[config.mk]
export PLATFORM = asap7
export DESIGN_NAME = adc_spi_cmd
export DESIGN_NICKNAME = d
export VERILOG_FILES = /design/src/rtl/adc_spi_cmd_pkg.sv /design/src/rtl/adc_spi_clkgen.sv /design/src/rtl/adc_spi_cmd.sv
export SDC_FILE = /design/constraint.sdc
export NUM_CORES = 1
export LEC_CHECK = 0
export BUFFER_PORTS_ARGS = -buffer_cell BUFx3_ASAP7_75t_R
export CORE_MARGIN = 1
export CORE_UTILIZATION = 40
export CORNER = BC
export DETAILED_ROUTE_END_ITERATION = 10
export SYNTH_ARGS = -nofsm -noshare
export SYNTH_HDL_FRONTEND = slang
export SYNTH_SLANG_ARGS = --single-unit
[constraint.sdc]
# times in ps, capacitances in fF
create_clock -name aclk -period 282 [get_ports aclk]
set_input_delay 28.2 -clock aclk [delete_from_list [all_inputs] [get_ports aclk]]
set_output_delay 28.2 -clock aclk [all_outputs]
set_load 5 [all_outputs]
[src/rtl/adc_spi_cmd_pkg.sv]
// Shared definitions for the ADC SPI command serializer: FSM state encoding
// and the SPI mode-0 polarity constants.
package adc_spi_cmd_pkg;

    typedef enum logic [2:0] {
        ST_IDLE     = 3'd0,
        ST_SETUP    = 3'd1,
        ST_SHIFT_HI = 3'd2,
        ST_SHIFT_LO = 3'd3,
        ST_HOLD     = 3'd4,
        ST_GAP      = 3'd5
    } state_t;

    localparam logic SCK_IDLE  = 1'b0;
    localparam logic CS_ACTIVE = 1'b0;

endpackage

[src/rtl/adc_spi_clkgen.sv]
// SCK half-period timer: a down-counter reloaded at every phase start,
// emitting a one-cycle tick on the last cycle of each half-period.
module adc_spi_clkgen #(
    parameter int CLK_DIV = 4
) (
    input  logic aclk,
    input  logic aresetn,
    input  logic i_en,
    input  logic i_load,
    output logic o_tick
);

    localparam int CNT_W = $clog2(CLK_DIV + 1);
    localparam logic [CNT_W-1:0] CNT_LOAD = CNT_W'(CLK_DIV - 1);

    logic [CNT_W-1:0] r_cnt;

    always_ff @(posedge aclk or negedge aresetn) begin
        if (!aresetn) begin
            r_cnt <= '0;
        end else if (i_load) begin
            r_cnt <= CNT_LOAD;
        end else if (i_en && (r_cnt != '0)) begin
            r_cnt <= r_cnt - CNT_W'(1);
        end
    end

    assign o_tick = i_en && (r_cnt == '0);

endmodule

[src/rtl/adc_spi_cmd.sv]
// AXI4-Stream to ADC SPI register-port serializer (mode 0, MSB first).
// Readback capture into rx_data/rx_valid is built only with ADC_SPI_RX_EN.
//
// state    | meaning
// ---------+------------------------------------------------------------
// IDLE     | tready high, csn high; waiting for a command word
// SETUP    | csn low, first bit on sdo, sck low for one half-period
// SHIFT_HI | sck high; sdi sampled on entry
// SHIFT_LO | sck low; next bit already on sdo
// HOLD     | sck low for one half-period before csn rises
// GAP      | csn high for CS_GAP cycles before the next accept
module adc_spi_cmd
    import adc_spi_cmd_pkg::*;
#(
    parameter int FRAME_BITS = 24,
    parameter int CLK_DIV    = 4,
    parameter int CS_GAP     = 8
) (
    input  logic        aclk,
    input  logic        aresetn,
    input  logic [31:0] s_axis_tdata,
    input  logic        s_axis_tvalid,
    output logic        s_axis_tready,
    output logic        spi_csn,
    output logic        spi_sck,
    output logic        spi_sdo,
    input  logic        spi_sdi,
    output logic [31:0] rx_data,
    output logic        rx_valid,
    output logic        busy
);

    localparam int BIT_W = $clog2(FRAME_BITS + 1);
    localparam int GAP_W = $clog2(CS_GAP + 1);

    state_t                r_state, w_state_nxt;
    logic                  r_csn, w_csn_nxt;
    logic                  r_sck, w_sck_nxt;
    logic                  r_sdo, w_sdo_nxt;
    logic                  r_tready, w_tready_nxt;
    logic                  r_busy, w_busy_nxt;
    logic [FRAME_BITS-1:0] r_tx_sr, w_tx_sr_nxt, w_tx_shift;
    logic [BIT_W-1:0]      r_bit_cnt, w_bit_cnt_nxt;
    logic [GAP_W-1:0]      r_gap_cnt, w_gap_cnt_nxt;
    logic                  w_tick, w_load, w_en;
    logic                  w_sample, w_frame_done;
    logic                  w_unused_bits;

    assign w_en = (r_state == ST_SETUP) || (r_state == ST_SHIFT_HI) ||
                  (r_state == ST_SHIFT_LO) || (r_state == ST_HOLD);

    adc_spi_clkgen #(.CLK_DIV(CLK_DIV)) u_clkgen (
        .aclk    (aclk),
        .aresetn (aresetn),
        .i_en    (w_en),
        .i_load  (w_load),
        .o_tick  (w_tick)
    );

    assign w_tx_shift = r_tx_sr << 1;

    always_ff @(posedge aclk or negedge aresetn) begin
        if (!aresetn) begin
            r_state   <= ST_IDLE;
            r_csn     <= ~CS_ACTIVE;
            r_sck     <= SCK_IDLE;
            r_sdo     <= 1'b0;
            r_tready  <= 1'b0;
            r_busy    <= 1'b0;
            r_tx_sr   <= '0;
            r_bit_cnt <= '0;
            r_gap_cnt <= '0;
        end else begin
            r_state   <= w_state_nxt;
            r_csn     <= w_csn_nxt;
            r_sck     <= w_sck_nxt;
            r_sdo     <= w_sdo_nxt;
            r_tready  <= w_tready_nxt;
            r_busy    <= w_busy_nxt;
            r_tx_sr   <= w_tx_sr_nxt;
            r_bit_cnt <= w_bit_cnt_nxt;
            r_gap_cnt <= w_gap_cnt_nxt;
        end
    end

    always_comb begin
        w_state_nxt   = r_state;
        w_csn_nxt     = r_csn;
        w_sck_nxt     = r_sck;
        w_sdo_nxt     = r_sdo;
        w_tx_sr_nxt   = r_tx_sr;
        w_bit_cnt_nxt = r_bit_cnt;
        w_gap_cnt_nxt = r_gap_cnt;
        w_load        = 1'b0;
        w_sample      = 1'b0;
        w_frame_done  = 1'b0;
        case (r_state)
            ST_IDLE: begin
                w_csn_nxt = ~CS_ACTIVE;
                w_sck_nxt = SCK_IDLE;
                if (s_axis_tvalid && r_tready) begin
                    w_tx_sr_nxt   = s_axis_tdata[FRAME_BITS-1:0];
                    w_bit_cnt_nxt = '0;
                    w_csn_nxt     = CS_ACTIVE;
                    w_sdo_nxt     = s_axis_tdata[FRAME_BITS-1];
                    w_load        = 1'b1;
                    w_state_nxt   = ST_SETUP;
                end
            end
            ST_SETUP, ST_SHIFT_LO: begin
                if (w_tick) begin
                    w_sck_nxt     = ~SCK_IDLE;
                    w_bit_cnt_nxt = r_bit_cnt + BIT_W'(1);
                    w_sample      = 1'b1;
                    w_load        = 1'b1;
                    w_state_nxt   = ST_SHIFT_HI;
                end
            end
            ST_SHIFT_HI: begin
                if (w_tick) begin
                    w_sck_nxt = SCK_IDLE;
                    w_load    = 1'b1;
                    if (r_bit_cnt == BIT_W'(FRAME_BITS)) begin
                        w_state_nxt = ST_HOLD;
                    end else begin
                        w_tx_sr_nxt = w_tx_shift;
                        w_sdo_nxt   = w_tx_shift[FRAME_BITS-1];
                        w_state_nxt = ST_SHIFT_LO;
                    end
                end
            end
            ST_HOLD: begin
                if (w_tick) begin
                    w_csn_nxt     = ~CS_ACTIVE;
                    w_sdo_nxt     = 1'b0;
                    w_gap_cnt_nxt = GAP_W'(CS_GAP - 1);
                    w_frame_done  = 1'b1;
                    w_state_nxt   = ST_GAP;
                end
            end
            ST_GAP: begin
                if (r_gap_cnt == '0) begin
                    w_state_nxt = ST_IDLE;
                end else begin
                    w_gap_cnt_nxt = r_gap_cnt - GAP_W'(1);
                end
            end
            default: begin
                w_state_nxt = ST_IDLE;
                w_csn_nxt   = ~CS_ACTIVE;
                w_sck_nxt   = SCK_IDLE;
                w_sdo_nxt   = 1'b0;
            end
        endcase
        w_tready_nxt = (w_state_nxt == ST_IDLE);
        w_busy_nxt   = (w_state_nxt != ST_IDLE);
    end

`ifdef ADC_SPI_RX_EN
    logic [FRAME_BITS-1:0] r_rx_sr;
    logic [31:0]           r_rx_data;
    logic                  r_rx_valid;

    always_ff @(posedge aclk or negedge aresetn) begin
        if (!aresetn) begin
            r_rx_sr    <= '0;
            r_rx_data  <= '0;
            r_rx_valid <= 1'b0;
        end else begin
            r_rx_valid <= w_frame_done;
            if (w_sample) begin
                r_rx_sr <= (r_rx_sr << 1) | FRAME_BITS'(spi_sdi);
            end
            if (w_frame_done) begin
                r_rx_data <= 32'(r_rx_sr);
            end
        end
    end

    assign rx_data       = r_rx_data;
    assign rx_valid      = r_rx_valid;
    assign w_unused_bits = ^s_axis_tdata;
`else
    assign rx_data       = '0;
    assign rx_valid      = 1'b0;
    assign w_unused_bits = ^{s_axis_tdata, spi_sdi, w_sample, w_frame_done};
`endif

    assign s_axis_tready = r_tready;
    assign spi_csn       = r_csn;
    assign spi_sck       = r_sck;
    assign spi_sdo       = r_sdo;
    assign busy          = r_busy;

endmodule
# [Word level (Yosys, flattened, before mapping)]
# Cells that the tools add are included.
[totals] regBits=43 latch_bits=0 ram_bits=0 mem_bits_ro=0 memories=0
[op_classes] add_sub_neg=3 mul=0 n_div=0 magnitude_cmp=0 eq_ne=12 shifts=0 muxes=31 bitwise=3 reduce_logical=27
[ops] operator="23-bit 2-to-1 mux" n=3
[ops] operator="23-bit case mux with 2 select lines" n=1
[ops] operator="3-bit 2-to-1 mux" n=8
[ops] operator="3-bit case mux with 5 select lines" n=1
[ops] operator="5-bit 2-to-1 mux" n=2
[ops] operator="5-bit case mux with 2 select lines" n=1
[ops] operator="3-bit logical NOT" n=3
[ops] operator="3-bit AND reduction" n=3
[ops] operator="1-bit 2-to-1 mux" n=8
[ops] operator="4-bit 2-to-1 mux" n=2
[ops] operator="4-bit case mux with 2 select lines" n=1
[ops] operator="2-bit nonzero test" n=4
[ops] operator="3-bit by 2-bit == test with 1-bit output (second input constant)" n=2
[ops] operator="3-bit == test (second input constant)" n=2
[ops] operator="2-bit by 1-bit != test with 1-bit output (second input constant)" n=3
[ops] operator="2-bit != test (second input constant)" n=3
[ops] operator="1-bit case mux with 3 select lines" n=2
[ops] operator="3-bit nonzero test" n=2
[ops] operator="3-bit OR reduction" n=2
[ops] operator="5-bit by 1-bit adder with 5-bit output (second input constant)" n=1
[ops] operator="5-bit == test (second input constant)" n=1
[ops] operator="5-bit AND reduction" n=1
[ops] operator="4-bit logical NOT" n=1
[ops] operator="1-bit case mux with 4 select lines" n=1
[ops] operator="other kinds (11)" n=18

# [Logic depth before layout (Yosys ltp)]
# Gate-level depths: netlist of the first run.
[logic_depth] ltp_word=8 depth_mapped=8

# [By module]
# A second synthesis of the first run with hierarchy kept.
[hier_totals] cells_unflattened=262 area_unflattened_um2=36.290
[by_module_without_submodules] module="adc_spi_cmd" instances=1 cells_each=246 area_each_um2=34.059
[by_module_without_submodules] module="adc_spi_clkgen" instances=1 cells_each=16 area_each_um2=2.231

# [Worst setup path after synthesis of the first run]
# OpenSTA, ideal clock, no wires.
[synth_path] kind="flip-flop to flip-flop" start="register u_clkgen.r_cnt[1]" end="register r_tx_sr[14]" setup_time_ps=14.7 t_arrival_ps=175.6 path_slack_ps=91.7 path_stages_with_launch=8 n_path_buf=2 cell_sequence="DFFASRHQNx1 NAND3x2 AND3x1 OR4x1 BUFx6f BUFx12f NAND2x1 OA21x2"
[synth_between] elab_chain_cells=4
[synth_rtl] element="start, declared" line="adc_spi_clkgen.sv:16" source="logic [CNT_W-1:0] r_cnt;"
[synth_rtl] element="start signal, assigned" line="adc_spi_clkgen.sv:24" source="r_cnt <= r_cnt - CNT_W'(1);"
[synth_rtl] element="3-bit logical NOT" line="adc_spi_clkgen.sv:28" source="assign o_tick = i_en && (r_cnt == '0);"
[synth_rtl] element="1-bit logical AND" line="adc_spi_clkgen.sv:28"
[synth_rtl] element="2-bit by 1-bit != test with 1-bit output (no source line)"
[synth_rtl] element="4-bit AND reduction (no source line)"
[synth_rtl] element="end signal, assigned" line="adc_spi_cmd.sv:80" source="r_tx_sr <= w_tx_sr_nxt;"
[synth_rtl] element="end, declared" line="adc_spi_cmd.sv:42" source="logic [FRAME_BITS-1:0] r_tx_sr, w_tx_sr_nxt, w_tx_shift;"
# No other way between the ends.
# A chain may end at the register's enable or synchronous reset.

# [Worst setup path in the final report of the first run]
[layout_path] start="register r_state[1]" end="register r_tx_sr[5]"
[layout_between] elab_chain_cells=7
[layout_rtl] element="start, declared" line="adc_spi_cmd.sv:36" source="state_t r_state, w_state_nxt;"
[layout_rtl] element="start signal, assigned" line="adc_spi_cmd.sv:74" source="r_state <= w_state_nxt;"
[layout_rtl] element="3-bit by 1-bit == test with 1-bit output / 3-bit by 2-bit == test with 1-bit output (equally long branches)" line="adc_spi_cmd.sv:49, adc_spi_cmd.sv:97"
[layout_rtl] element="1-bit logical OR (2 in series)" line="adc_spi_cmd.sv:49" source="assign w_en = (r_state == ST_SETUP) || (r_state == ST_SHIFT_HI) ||"
[layout_rtl] element="1-bit logical OR" line="adc_spi_cmd.sv:50" source="(r_state == ST_SHIFT_LO) || (r_state == ST_HOLD);"
[layout_rtl] element="1-bit logical AND" line="adc_spi_clkgen.sv:28"
[layout_rtl] element="2-bit by 1-bit != test with 1-bit output (no source line)"
[layout_rtl] element="4-bit AND reduction (no source line)"
# Several ways; a longest one is shown, not always the timed one.

==> results of run 1 <==
## state kept, by name, indices dropped and copies added (netlist names)
name,flops
r_state,3
spi_sck,1
u_clkgen.r_cnt,3
spi_csn,1
busy,1
r_gap_cnt,4
r_tx_sr,23
spi_sdo,1
s_axis_tready,1
r_bit_cnt,5
## cell usage in the layout, fill, tap and decap left out
master	n
OA21x2	53
NAND2x1	48
DFFASRHQNx1	43
TIEHIx1	43
BUFx3	36
TIELOx1	33
INVx1	24
AO21x1	12
BUFx2	7
AND3x1	6
AND2x2	6
OR3x1	6
NOR2x1	6
AOI21x1	6
OR4x1	5
AO32x1	5
OAI21x1	4
AND4x1	3
OA211x2	3
AOI211x1	2
AO221x1	2
OR2x2	2
XNOR2x2	2
NAND3x2	1
OR5x1	1
AND2x4	1
NOR3x1	1
AND5x1	1
OA22x2	1
INVx3	1
INVx4	1
BUFx6f	1
## critical path, stage by stage, from the launching register on
cell,delay (ps)
DFFASRHQNx1,65
INVx1,26
AND2x2,42
BUFx6f,32
NAND2x1,13
OA21x2,17
OA21x2,15
## power by group
part           switching, uW  leakage (uW)  internal [uW]
combinational            429        0.0159            419
clock                   77.5      0.000332           28.7
sequential               114       0.00510            380
total                    620        0.0213            828
## cells by family after synthesis
family | share of synthesized area, %
flip-flops | 41.3
buffers and inverters | 13.4
other | 0.222
AND/OR/NAND/NOR | 20.6
AO/OA/AOI/OAI | 23.7
XOR/XNOR | 0.812
## final timing paths
kind                                           from                        to  slack (ps)  cells after the start
setup / recovery               r_state[1]$_DFF_PN0_    r_tx_sr[5]$_DFFE_PN0P_          50                      6
hold / removal                              aresetn   r_tx_sr[15]$_DFFE_PN0P_           7                      2
setup reg to reg               r_state[1]$_DFF_PN0_    r_tx_sr[5]$_DFFE_PN0P_          50                      6
hold reg to reg            r_gap_cnt[3]$_DFFE_PN0P_  r_gap_cnt[3]$_DFFE_PN0P_          40                      1
max in group asynchronous                   aresetn       spi_csn$_DFFE_PN1P_         225                      2
min in group aclk                   s_axis_tdata[0]    r_tx_sr[0]$_DFFE_PN0P_           8                      4
## timing repair
item,CTS,global route
hold buffers,2,0
endpoints found under the hold margin,7,0
setup buffers,0,0
## per-layer routing
metal	wire [um]	vias to the layer above	share of wire [%]	track usage, %
M6	0	0	0	0
M2	261	1441	39	13.8
M3	297	136	45	11.0
M5	39	0	5.9	2.29
M4	65	39	9.8	2.62
M1	-	1017	-	-
M7	0	-	0	0
## metrics by stage
stage | total power, uW | instance area (um2) | hold WS, ps
after floorplan | 1340 | 42.7 | 2.41
final | 1450 | 44.5 | 6.97
after detailed placement | 1350 | 43.9 | 39.3
after global placement | 1340 | 43.9 | 38.9
after global routing | 1510 | 44.5 | 5.61
after CTS | 1450 | 44.5 | 7.26
## layout make-up
cell class                      instances  share of cell area, %
Multi-Input combinational cell        177                   39.9
Sequential cell                        43                   36.6
Timing Repair Buffer                   39                   7.73
Tie cell                               76                   7.47
Tap cell                               72                   4.72
Inverter                               24                   2.36
Clock buffer                            5                  0.819
Clock inverter                          2                  0.360
==> flow_summary.yaml, run 1 <==
placement:
  dpl.cell_count: 429
  port_buffers: 31
  gp_congestion: 0.556
  hpwl_um: 477
  pre_cts_slack_ps: 60.0
timing:
  setup_tns_ps: 0
  post-route-period-util_pct: 82.4
  min_period_ps: 232
  slew_headroom_pct: 66.0
  rsz0062_at_grt: "false"
  max_freq_mhz: 4300
  max_slew.worst_pin.slew_ps: 109
  finalHoldViolations: 0
  fin_ws_ps: 49.6
  slew_violations: 0
  setup_viol: 0
  clock_skew_ps: 4.12
global_routing:
  grt_first_pass_wirelength_mm: 1.10
  grt_max_degree: 44
  grt_overflow: 0
  grtUsageTotal_pct: 6.02
  grt_pass1_vias: 2470
power_and_ir_drop:
  ir_drop_mv: 5.54
  power_leakage_uw: 0.0213
  power_density_nw_per_um2: 32500
clock_tree:
  clock_latency_ps: 41
  numCtsBuffers: 5
  cts_sinks: 43
  cts_resized: 0
  cts_root_buffer: "BUFx2"
  cts_buffer_depth: 2
  cts_tree: "done"
  clk_pin_slew_ps: 29
  htreeDepth: 2
synth:
  synth_cell_types: 31
  mappedNetlistArea_um2: 39.5
  avgSynthCellArea_um2: 0.134
  synth_commonest_cells: "OA21x2, NAND2x1, DFFASRHQNx1"
  synth-seq-cells: 43
  synth-async-reset-ratio_pct: 100
  synth_flop_cell: "DFFASRHQNx1"
  yosys.area.top_type: "DFFASRHQNx1"
  yosysTopAreaCellShare_pct: 41.3
  synthTopCellsByArea: "DFFASRHQNx1, OA21x2, NAND2x1"
  yosysWarnings: 1
  post-synth-top-count-cell: "OA21x2"
  ys_seq_area_share_pct: 41.3
  synth_cells: 295
flow_run:
  cap_viol_max_count: 0
cells_and_area:
  synthToLayoutAreaGrowth_pct: 12.8
  drive_gt1_share_pct: 31.4
  fillers: 547
  num_antenna_cells: 0
  multiInputGateArea_um2: 17.8
  fin_cells: 438
  regArea_um2: 16.3
  num-nets-final: 402
  fin_util_pct: 46.4
detailed_routing:
  vias: 2633
  dr.pass1.iters: 4
  drc_errors: 0
  drtIter0Drc: 82
  drtAntennaViolNets: 0
  wl_per_cell_um: 1.51
  routed_wl_um: 663
  via_per_inst: 6.01
die:
  die-area_um2: 142
  die_h_um: 11.9
  io_pins: 74
  die_w_um: 11.9
  std_cell_rows: 36
  core_um2: 96.1
  start_util_pct: 41.1
critical_path:
  critPathLaunchType: "register"
  crit_fanout: 28
  crit_type: "register to register"
  worst_ep_required_time_ps: 311
  crit_arrival_ps: 261
  cp-end-kind: "register"
outcome:
  status: "finished, final reports clean"
min_path:
  worstHoldPathType: "input port to async pin"
Note: power is estimated with default switching activity, not from simulation.
==> run 2, diff against run 1 <==
--- a/config.mk
+++ b/config.mk
@@ -10,6 +10,7 @@
 export CORE_UTILIZATION = 40
 export CORNER = BC
 export DETAILED_ROUTE_END_ITERATION = 10
+export PLACE_DENSITY = 0.66
 export SYNTH_ARGS = -nofsm -noshare
 export SYNTH_HDL_FRONTEND = slang
 export SYNTH_SLANG_ARGS = --single-unit
==> constraint.sdc (replaced) <==
# times in ps, capacitances in fF
create_clock -name aclk -period 210 [get_ports aclk]
set_input_delay 21 -clock aclk [delete_from_list [all_inputs] [get_ports aclk]]
set_output_delay 21 -clock aclk [all_outputs]
set_load 5 [all_outputs]
==> run 2 against run 1 <==
First-iteration DRC count shrank 24%. Sequential power up 28%. Clock skew increased by 0.40 ps. Register-to-register slack got worse by 42 ps. Clock power increased by 50%. Critical path depth is the same. Power grew 40%. Hold slack got worse by 3.6 ps. Flip-flop and latch count is the same. Critical path type unchanged. Largest power group unchanged. Highest routed layer unchanged.
==> flow_summary.yaml, run 2 (same netlist as run 1, synthesis figures left out) <==
cells_and_area:
  largest_register_ffs: 23
  regMostFlops: "r_tx_sr"
  num_antenna_cells: 0
  stdcell_area_um2: 46.0
  num-nets-final: 417
  fillers: 531
  fin_util_pct: 47.9
  reg_top3: "r_tx_sr x23, r_bit_cnt x5, r_gap_cnt x4"
  drive_gt1_share_pct: 34.3
  synthToLayoutAreaGrowth_pct: 16.6
  final_common_cell: "OA21x2"
  final_cell_mix: "OA21x2, NAND2x1, BUFx3"
detailed_routing:
  routedLengthm2_um: 254
  via_per_inst: 5.93
  drc_errors: 0
  drtIter0Drc: 62
  drtAntennaViolNets: 0
  routed_wl_um: 676
  wl_per_cell_um: 1.49
  vias: 2691
  wl_m4_um: 64
  dr.pass1.iters: 3
  dr_wl_m3_um: 314
timing:
  post-route-period-util_pct: 96.2
  max_freq_mhz: 4950
  finalHoldViolations: 0
  slew_headroom_pct: 66.9
  clock_skew_ps: 4.52
  slew_violations: 0
  rsz0062_at_grt: "false"
  setup_tns_ps: 0
  setup_viol: 0
  min_period_ps: 202
  holdWs_ps: 3.41
  max_slew.worst_pin.slew_ps: 106
critical_path:
  worst_ep_required_time_ps: 239
  critPathLaunchType: "register"
  crit_fanout: 20
  crit_start: "r_state[1]$_DFF_PN0_"
  crit_type: "register to register"
  timing.rr.start: "r_state[1]$_DFF_PN0_"
  r2r_setup_slack_ps: 8
  timing.critical_path.to: "r_tx_sr[17]$_DFFE_PN0P_"
  cp-end-kind: "register"
  r2r-end: "r_tx_sr[17]$_DFFE_PN0P_"
  reg2reg_depth: 6
  crit_arrival_ps: 231
die:
  die_h_um: 11.9
  io_pins: 74
  start_util_pct: 41.1
  die_w_um: 11.9
  die-area_um2: 142
  std_cell_rows: 36
  core_um2: 96.1
placement:
  placed_cell_area_um2: 44.7
  port_buffers: 31
  hpwl_um: 480
  gp_congestion: 0.581
global_routing:
  grt_overflow: 0
  grt_pass1_vias: 2609
  grt_first_pass_wirelength_mm: 1.14
  grtUsageTotal_pct: 6.18
  grt_max_degree: 44
power_and_ir_drop:
  power_density_nw_per_um2: 44000
  internal_power_uw: 1170
  p_comb_share_pct: 61.0
  swShare_pct: 42.4
  power_leakage_uw: 0.0228
  pwr-share-seq_pct: 31.2
  ir_drop_mv: 12.1
  p_total_uw: 2020
  clkPwrFrac_pct: 7.8
  power_switching_uw: 859
clock_tree:
  numCtsBuffers: 5
  cts_tree: "done"
  cts_sinks: 43
  cts_root_buffer: "BUFx2"
  htreeDepth: 2
  cts_resized: 0
  clk_pin_slew_ps: 34
  clock_latency_ps: 42
  cts_buffer_depth: 2
min_path:
  worstHoldPathType: "input port to register"
flow_run:
  cap_viol_max_count: 0
outcome:
  status: "finished, final reports clean"
[run 2: changes by cell type in the layout (fill, tap and decap cells not counted), sizes merged]
cell / before / now
BUF: 44 / 59
INV: 26 / 27
[run 2: layout make-up]
type                            instances  area (um2)  area share [%]
Timing Repair Buffer                   54        4.83            10.5
Clock inverter                          3       0.277           0.602
Inverter                               24        1.05            2.28
Clock buffer                            5       0.365           0.792
Sequential cell                        43        16.3            35.4
Tie cell                               76        3.32            7.22
Multi-Input combinational cell        177        17.8            38.6
Tap cell                               72        2.10            4.56
[run 2: worst max-delay path: stages (launching register included)]
cell         delay (ps)
DFFASRHQNx1          58
BUFx3                21
OA21x2               13
OR4x1                31
BUFx3                28
NAND2x1              14
OA21x2               17
[run 2: layer usage]
layer  share of wire (%)  vias to the layer above  GRT usage [%]
M1                     -                     1048              -
M2                    38                     1480           13.9
M3                    46                      126           11.6
M4                   9.5                       37           2.39
M5                   6.2                        0           2.65
M6                     0                        0              0
M7                     0                        -              0
[run 2: metrics by stage]
step           worst slack (ps)  instances
6_report                   8.05        454
4_1_cts                    3.59        448
5_1_grt                   0.837        454
3_5_place_dp               9.23        437
2_1_floorplan              19.7        369
3_3_place_gp               10.8        437
[run 2: power groups by stage]
stage	Clock (uW)	Sequential, uW	Combinational (uW)
after global placement	0	643	1210
after detailed placement	0	643	1210
after CTS	164	635	1220
after global routing	172	641	1300
after floorplan	0	638	1160
final	159	631	1240
[run 2: worst min path at each step]
| stage | startpoint | to | slack [ps] | cells past startpoint |
|---|---|---|---|---|
| after floorplan | aresetn | spi_csn$_DFFE_PN1P_ | -5 | 0 |
| after global placement | s_axis_tdata[0] | r_tx_sr[0]$_DFFE_PN0P_ | 35 | 3 |
| after detailed placement | s_axis_tdata[0] | r_tx_sr[0]$_DFFE_PN0P_ | 35 | 3 |
| after CTS | aresetn | u_clkgen.r_cnt[2]$_DFFE_PN0P_ | 0.6 | 2 |
| after global routing | s_axis_tdata[10] | r_tx_sr[10]$_DFFE_PN0P_ | 0.0006 | 3 |
| final | s_axis_tdata[10] | r_tx_sr[10]$_DFFE_PN0P_ | 3 | 3 |
[run 2: what timing repair did]
action,CTS,global route
setup buffers,0,4
hold endpoints to repair,43,2
hold buffers,3,2
endpoints found under the setup margin,0,9
==> run 3, diff against run 2 <==
--- a/config.mk
+++ b/config.mk
@@ -7,10 +7,10 @@
 export LEC_CHECK = 0
 export BUFFER_PORTS_ARGS = -buffer_cell BUFx3_ASAP7_75t_R
 export CORE_MARGIN = 1
-export CORE_UTILIZATION = 40
+export CORE_UTILIZATION = 50
 export CORNER = BC
 export DETAILED_ROUTE_END_ITERATION = 10
-export PLACE_DENSITY = 0.66
+export PLACE_DENSITY = 0.79
 export SYNTH_ARGS = -nofsm -noshare
 export SYNTH_HDL_FRONTEND = slang
 export SYNTH_SLANG_ARGS = --single-unit
==> run 3 against run 2 <==
The run now ends with negative hold slack unresolved. Core utilization grew 12 points. Register-to-register slack lost 5 ps. Die area shrank 17%. Flip-flop and latch count is the same. Via count shrank 0.97%. Wire length shrank 1.2%.
==> flow_summary.yaml, run 3 (same netlist as run 1, synthesis figures left out) <==
detailed_routing:
  routedLengthm2_um: 245
  dr.pass1.iters: 3
  routed_wl_um: 668
  top_layer_used: "M5"
  vias: 2665
  drtAntennaViolNets: 0
  via_per_inst: 6.03
  dr_wl_m3_um: 324
  drc_errors: 0
  wl_per_cell_um: 1.51
  wl_m4_um: 66
  drtIter0Drc: 114
power_and_ir_drop:
  pwr-share-seq_pct: 31.0
  power_density_nw_per_um2: 44800
  swShare_pct: 41.9
  p_total_uw: 2040
  p_comb_share_pct: 60.6
  ir_drop_mv: 11.6
  power_leakage_uw: 0.0225
  power_switching_uw: 856
  internal_power_uw: 1180
  clkPwrFrac_pct: 8.4
timing:
  max_freq_mhz: 4840
  finalHoldViolations: 2
  setup_tns_ps: 0
  setup_viol: 0
  post-route-period-util_pct: 98.3
  slew_headroom_pct: 66.5
  rsz0062_at_grt: "false"
  holdWs_ps: -2.91
  min_period_ps: 206
  clock_skew_ps: 4.54
  max_slew.worst_pin.slew_ps: 107
  slew_violations: 0
cells_and_area:
  fin_util_pct: 59.6
  reg_top3: "r_tx_sr x23, r_bit_cnt x5, r_gap_cnt x4"
  stdcell_area_um2: 45.6
  num_antenna_cells: 0
  regArea_um2: 16.3
  largest_register_ffs: 23
  fillers: 436
  synthToLayoutAreaGrowth_pct: 15.5
  num-nets-final: 413
  final_cell_mix: "OA21x2, NAND2x1, DFFASRHQNx1, TIEHIx1, BUFx3"
  final_common_cell: "OA21x2"
  drive_gt1_share_pct: 33.6
  multiInputGateArea_um2: 17.8
  regMostFlops: "r_tx_sr"
critical_path:
  path_cells: "INVx1, BUFx3, AND2x2, BUFx6f, NAND2x1, OA21x2, OA21x2"
  r2r_setup_slack_ps: 4
  cp_common_cell: "OA21x2"
  r2r-end: "r_tx_sr[20]$_DFFE_PN0P_"
  critPathLaunchType: "register"
  crit_type: "register to register"
  worst_path_max_delay_cell: "DFFASRHQNx1"
  cp-end-kind: "register"
  crit_fanout: 30
  timing.rr.start: "r_state[1]$_DFF_PN0_"
  crit_arrival_ps: 235
  reg2reg_depth: 7
  slowest_delay_ps: 64
  worst_ep_required_time_ps: 239
die:
  start_util_pct: 51.6
  die_h_um: 10.9
  std_cell_rows: 32
  core_um2: 76.5
  die_w_um: 10.9
  die-area_um2: 119
  io_pins: 74
clock_tree:
  clk_pin_slew_ps: 31
  htreeDepth: 2
  cts_tree: "done"
  cts_buffer_depth: 2
  cts_sinks: 43
  clock_latency_ps: 41
  numCtsBuffers: 5
  cts_root_buffer: "BUFx2"
global_routing:
  grt_first_pass_wirelength_mm: 1.11
  grt_overflow: 0
  grtUsageTotal_pct: 6.95
  grt_pass1_vias: 2530
  grt_max_degree: 44
placement:
  port_buffers: 31
  placed_cell_area_um2: 44.5
  gp_congestion: 0.551
  hpwl_um: 482
flow_run:
  cap_viol_max_count: 0
outcome:
  violations: "negative hold slack"
  status: "complete, but fails checks"
min_path:
  worstHoldPathType: "input port to async pin"
run 3: cell count changes in the layout (fill, tap and decap cells not counted), sizes merged:
cell  previous run  this run
BUF             59        56
INV             27        26
run 3: final cells by class:
class / instances / area share (%)
Clock buffer: 6 / 1.18
Clock inverter: 2 / 0.416
Inverter: 24 / 2.30
Multi-Input combinational cell: 177 / 39.0
Sequential cell: 43 / 35.8
Tap cell: 64 / 4.09
Tie cell: 76 / 7.29
Timing Repair Buffer: 50 / 9.95
run 3: worst max-delay path, delay by kind of cell, from the launching register on:
family	cells	cell delay (ps)
simple gates	2	33
buf+inv	3	54
compound gates	2	32
flops	1	64
run 3: routing by layer:
layer  vias up  GRT usage [%]
M5           0           2.95
M7           -              0
M6           0              0
M2        1435           15.5
M1        1040              -
M3         156           13.5
M4          34           2.17
run 3: metrics by stage:
stage	cells	setup slack [ps]	hold slack, ps
3_5_place_dp	430	11.8	35.3
2_1_floorplan	369	19.7	-4.79
3_3_place_gp	430	14.6	34.6
5_1_grt	442	2.07	0.668
4_1_cts	441	7.02	0.353
6_report	442	3.55	-2.91
run 3: power groups by stage:
stage	clock, uW	combinational, uW	sequential [uW]
after floorplan	0	1160	638
after global placement	0	1210	641
after detailed placement	0	1220	643
after CTS	174	1230	633
after global routing	183	1290	642
final	171	1240	633
run 3: worst max path at each step:
stage	startpoint	end	slack, ps	depth (start not counted)
4_1_cts	r_state[1]$_DFF_PN0_	r_tx_sr[12]$_DFFE_PN0P_	7	6
3_5_place_dp	r_state[1]$_DFF_PN0_	r_tx_sr[12]$_DFFE_PN0P_	12	6
6_report	r_state[1]$_DFF_PN0_	r_tx_sr[20]$_DFFE_PN0P_	4	7
2_1_floorplan	u_clkgen.r_cnt[1]$_DFFE_PN0P_	r_tx_sr[14]$_DFFE_PN0P_	20	7
3_3_place_gp	r_state[1]$_DFF_PN0_	r_tx_sr[8]$_DFFE_PN0P_	15	6
5_1_grt	r_state[1]$_DFF_PN0_	r_tx_sr[19]$_DFFE_PN0P_	2	7
run 3: what timing repair did:
item | CTS | global route
setup buffers | 0 | 1
resized for setup | 0 | 1
hold buffers | 3 | 0
setup endpoints to repair | 0 | 6
hold endpoints to repair | 43 | 0
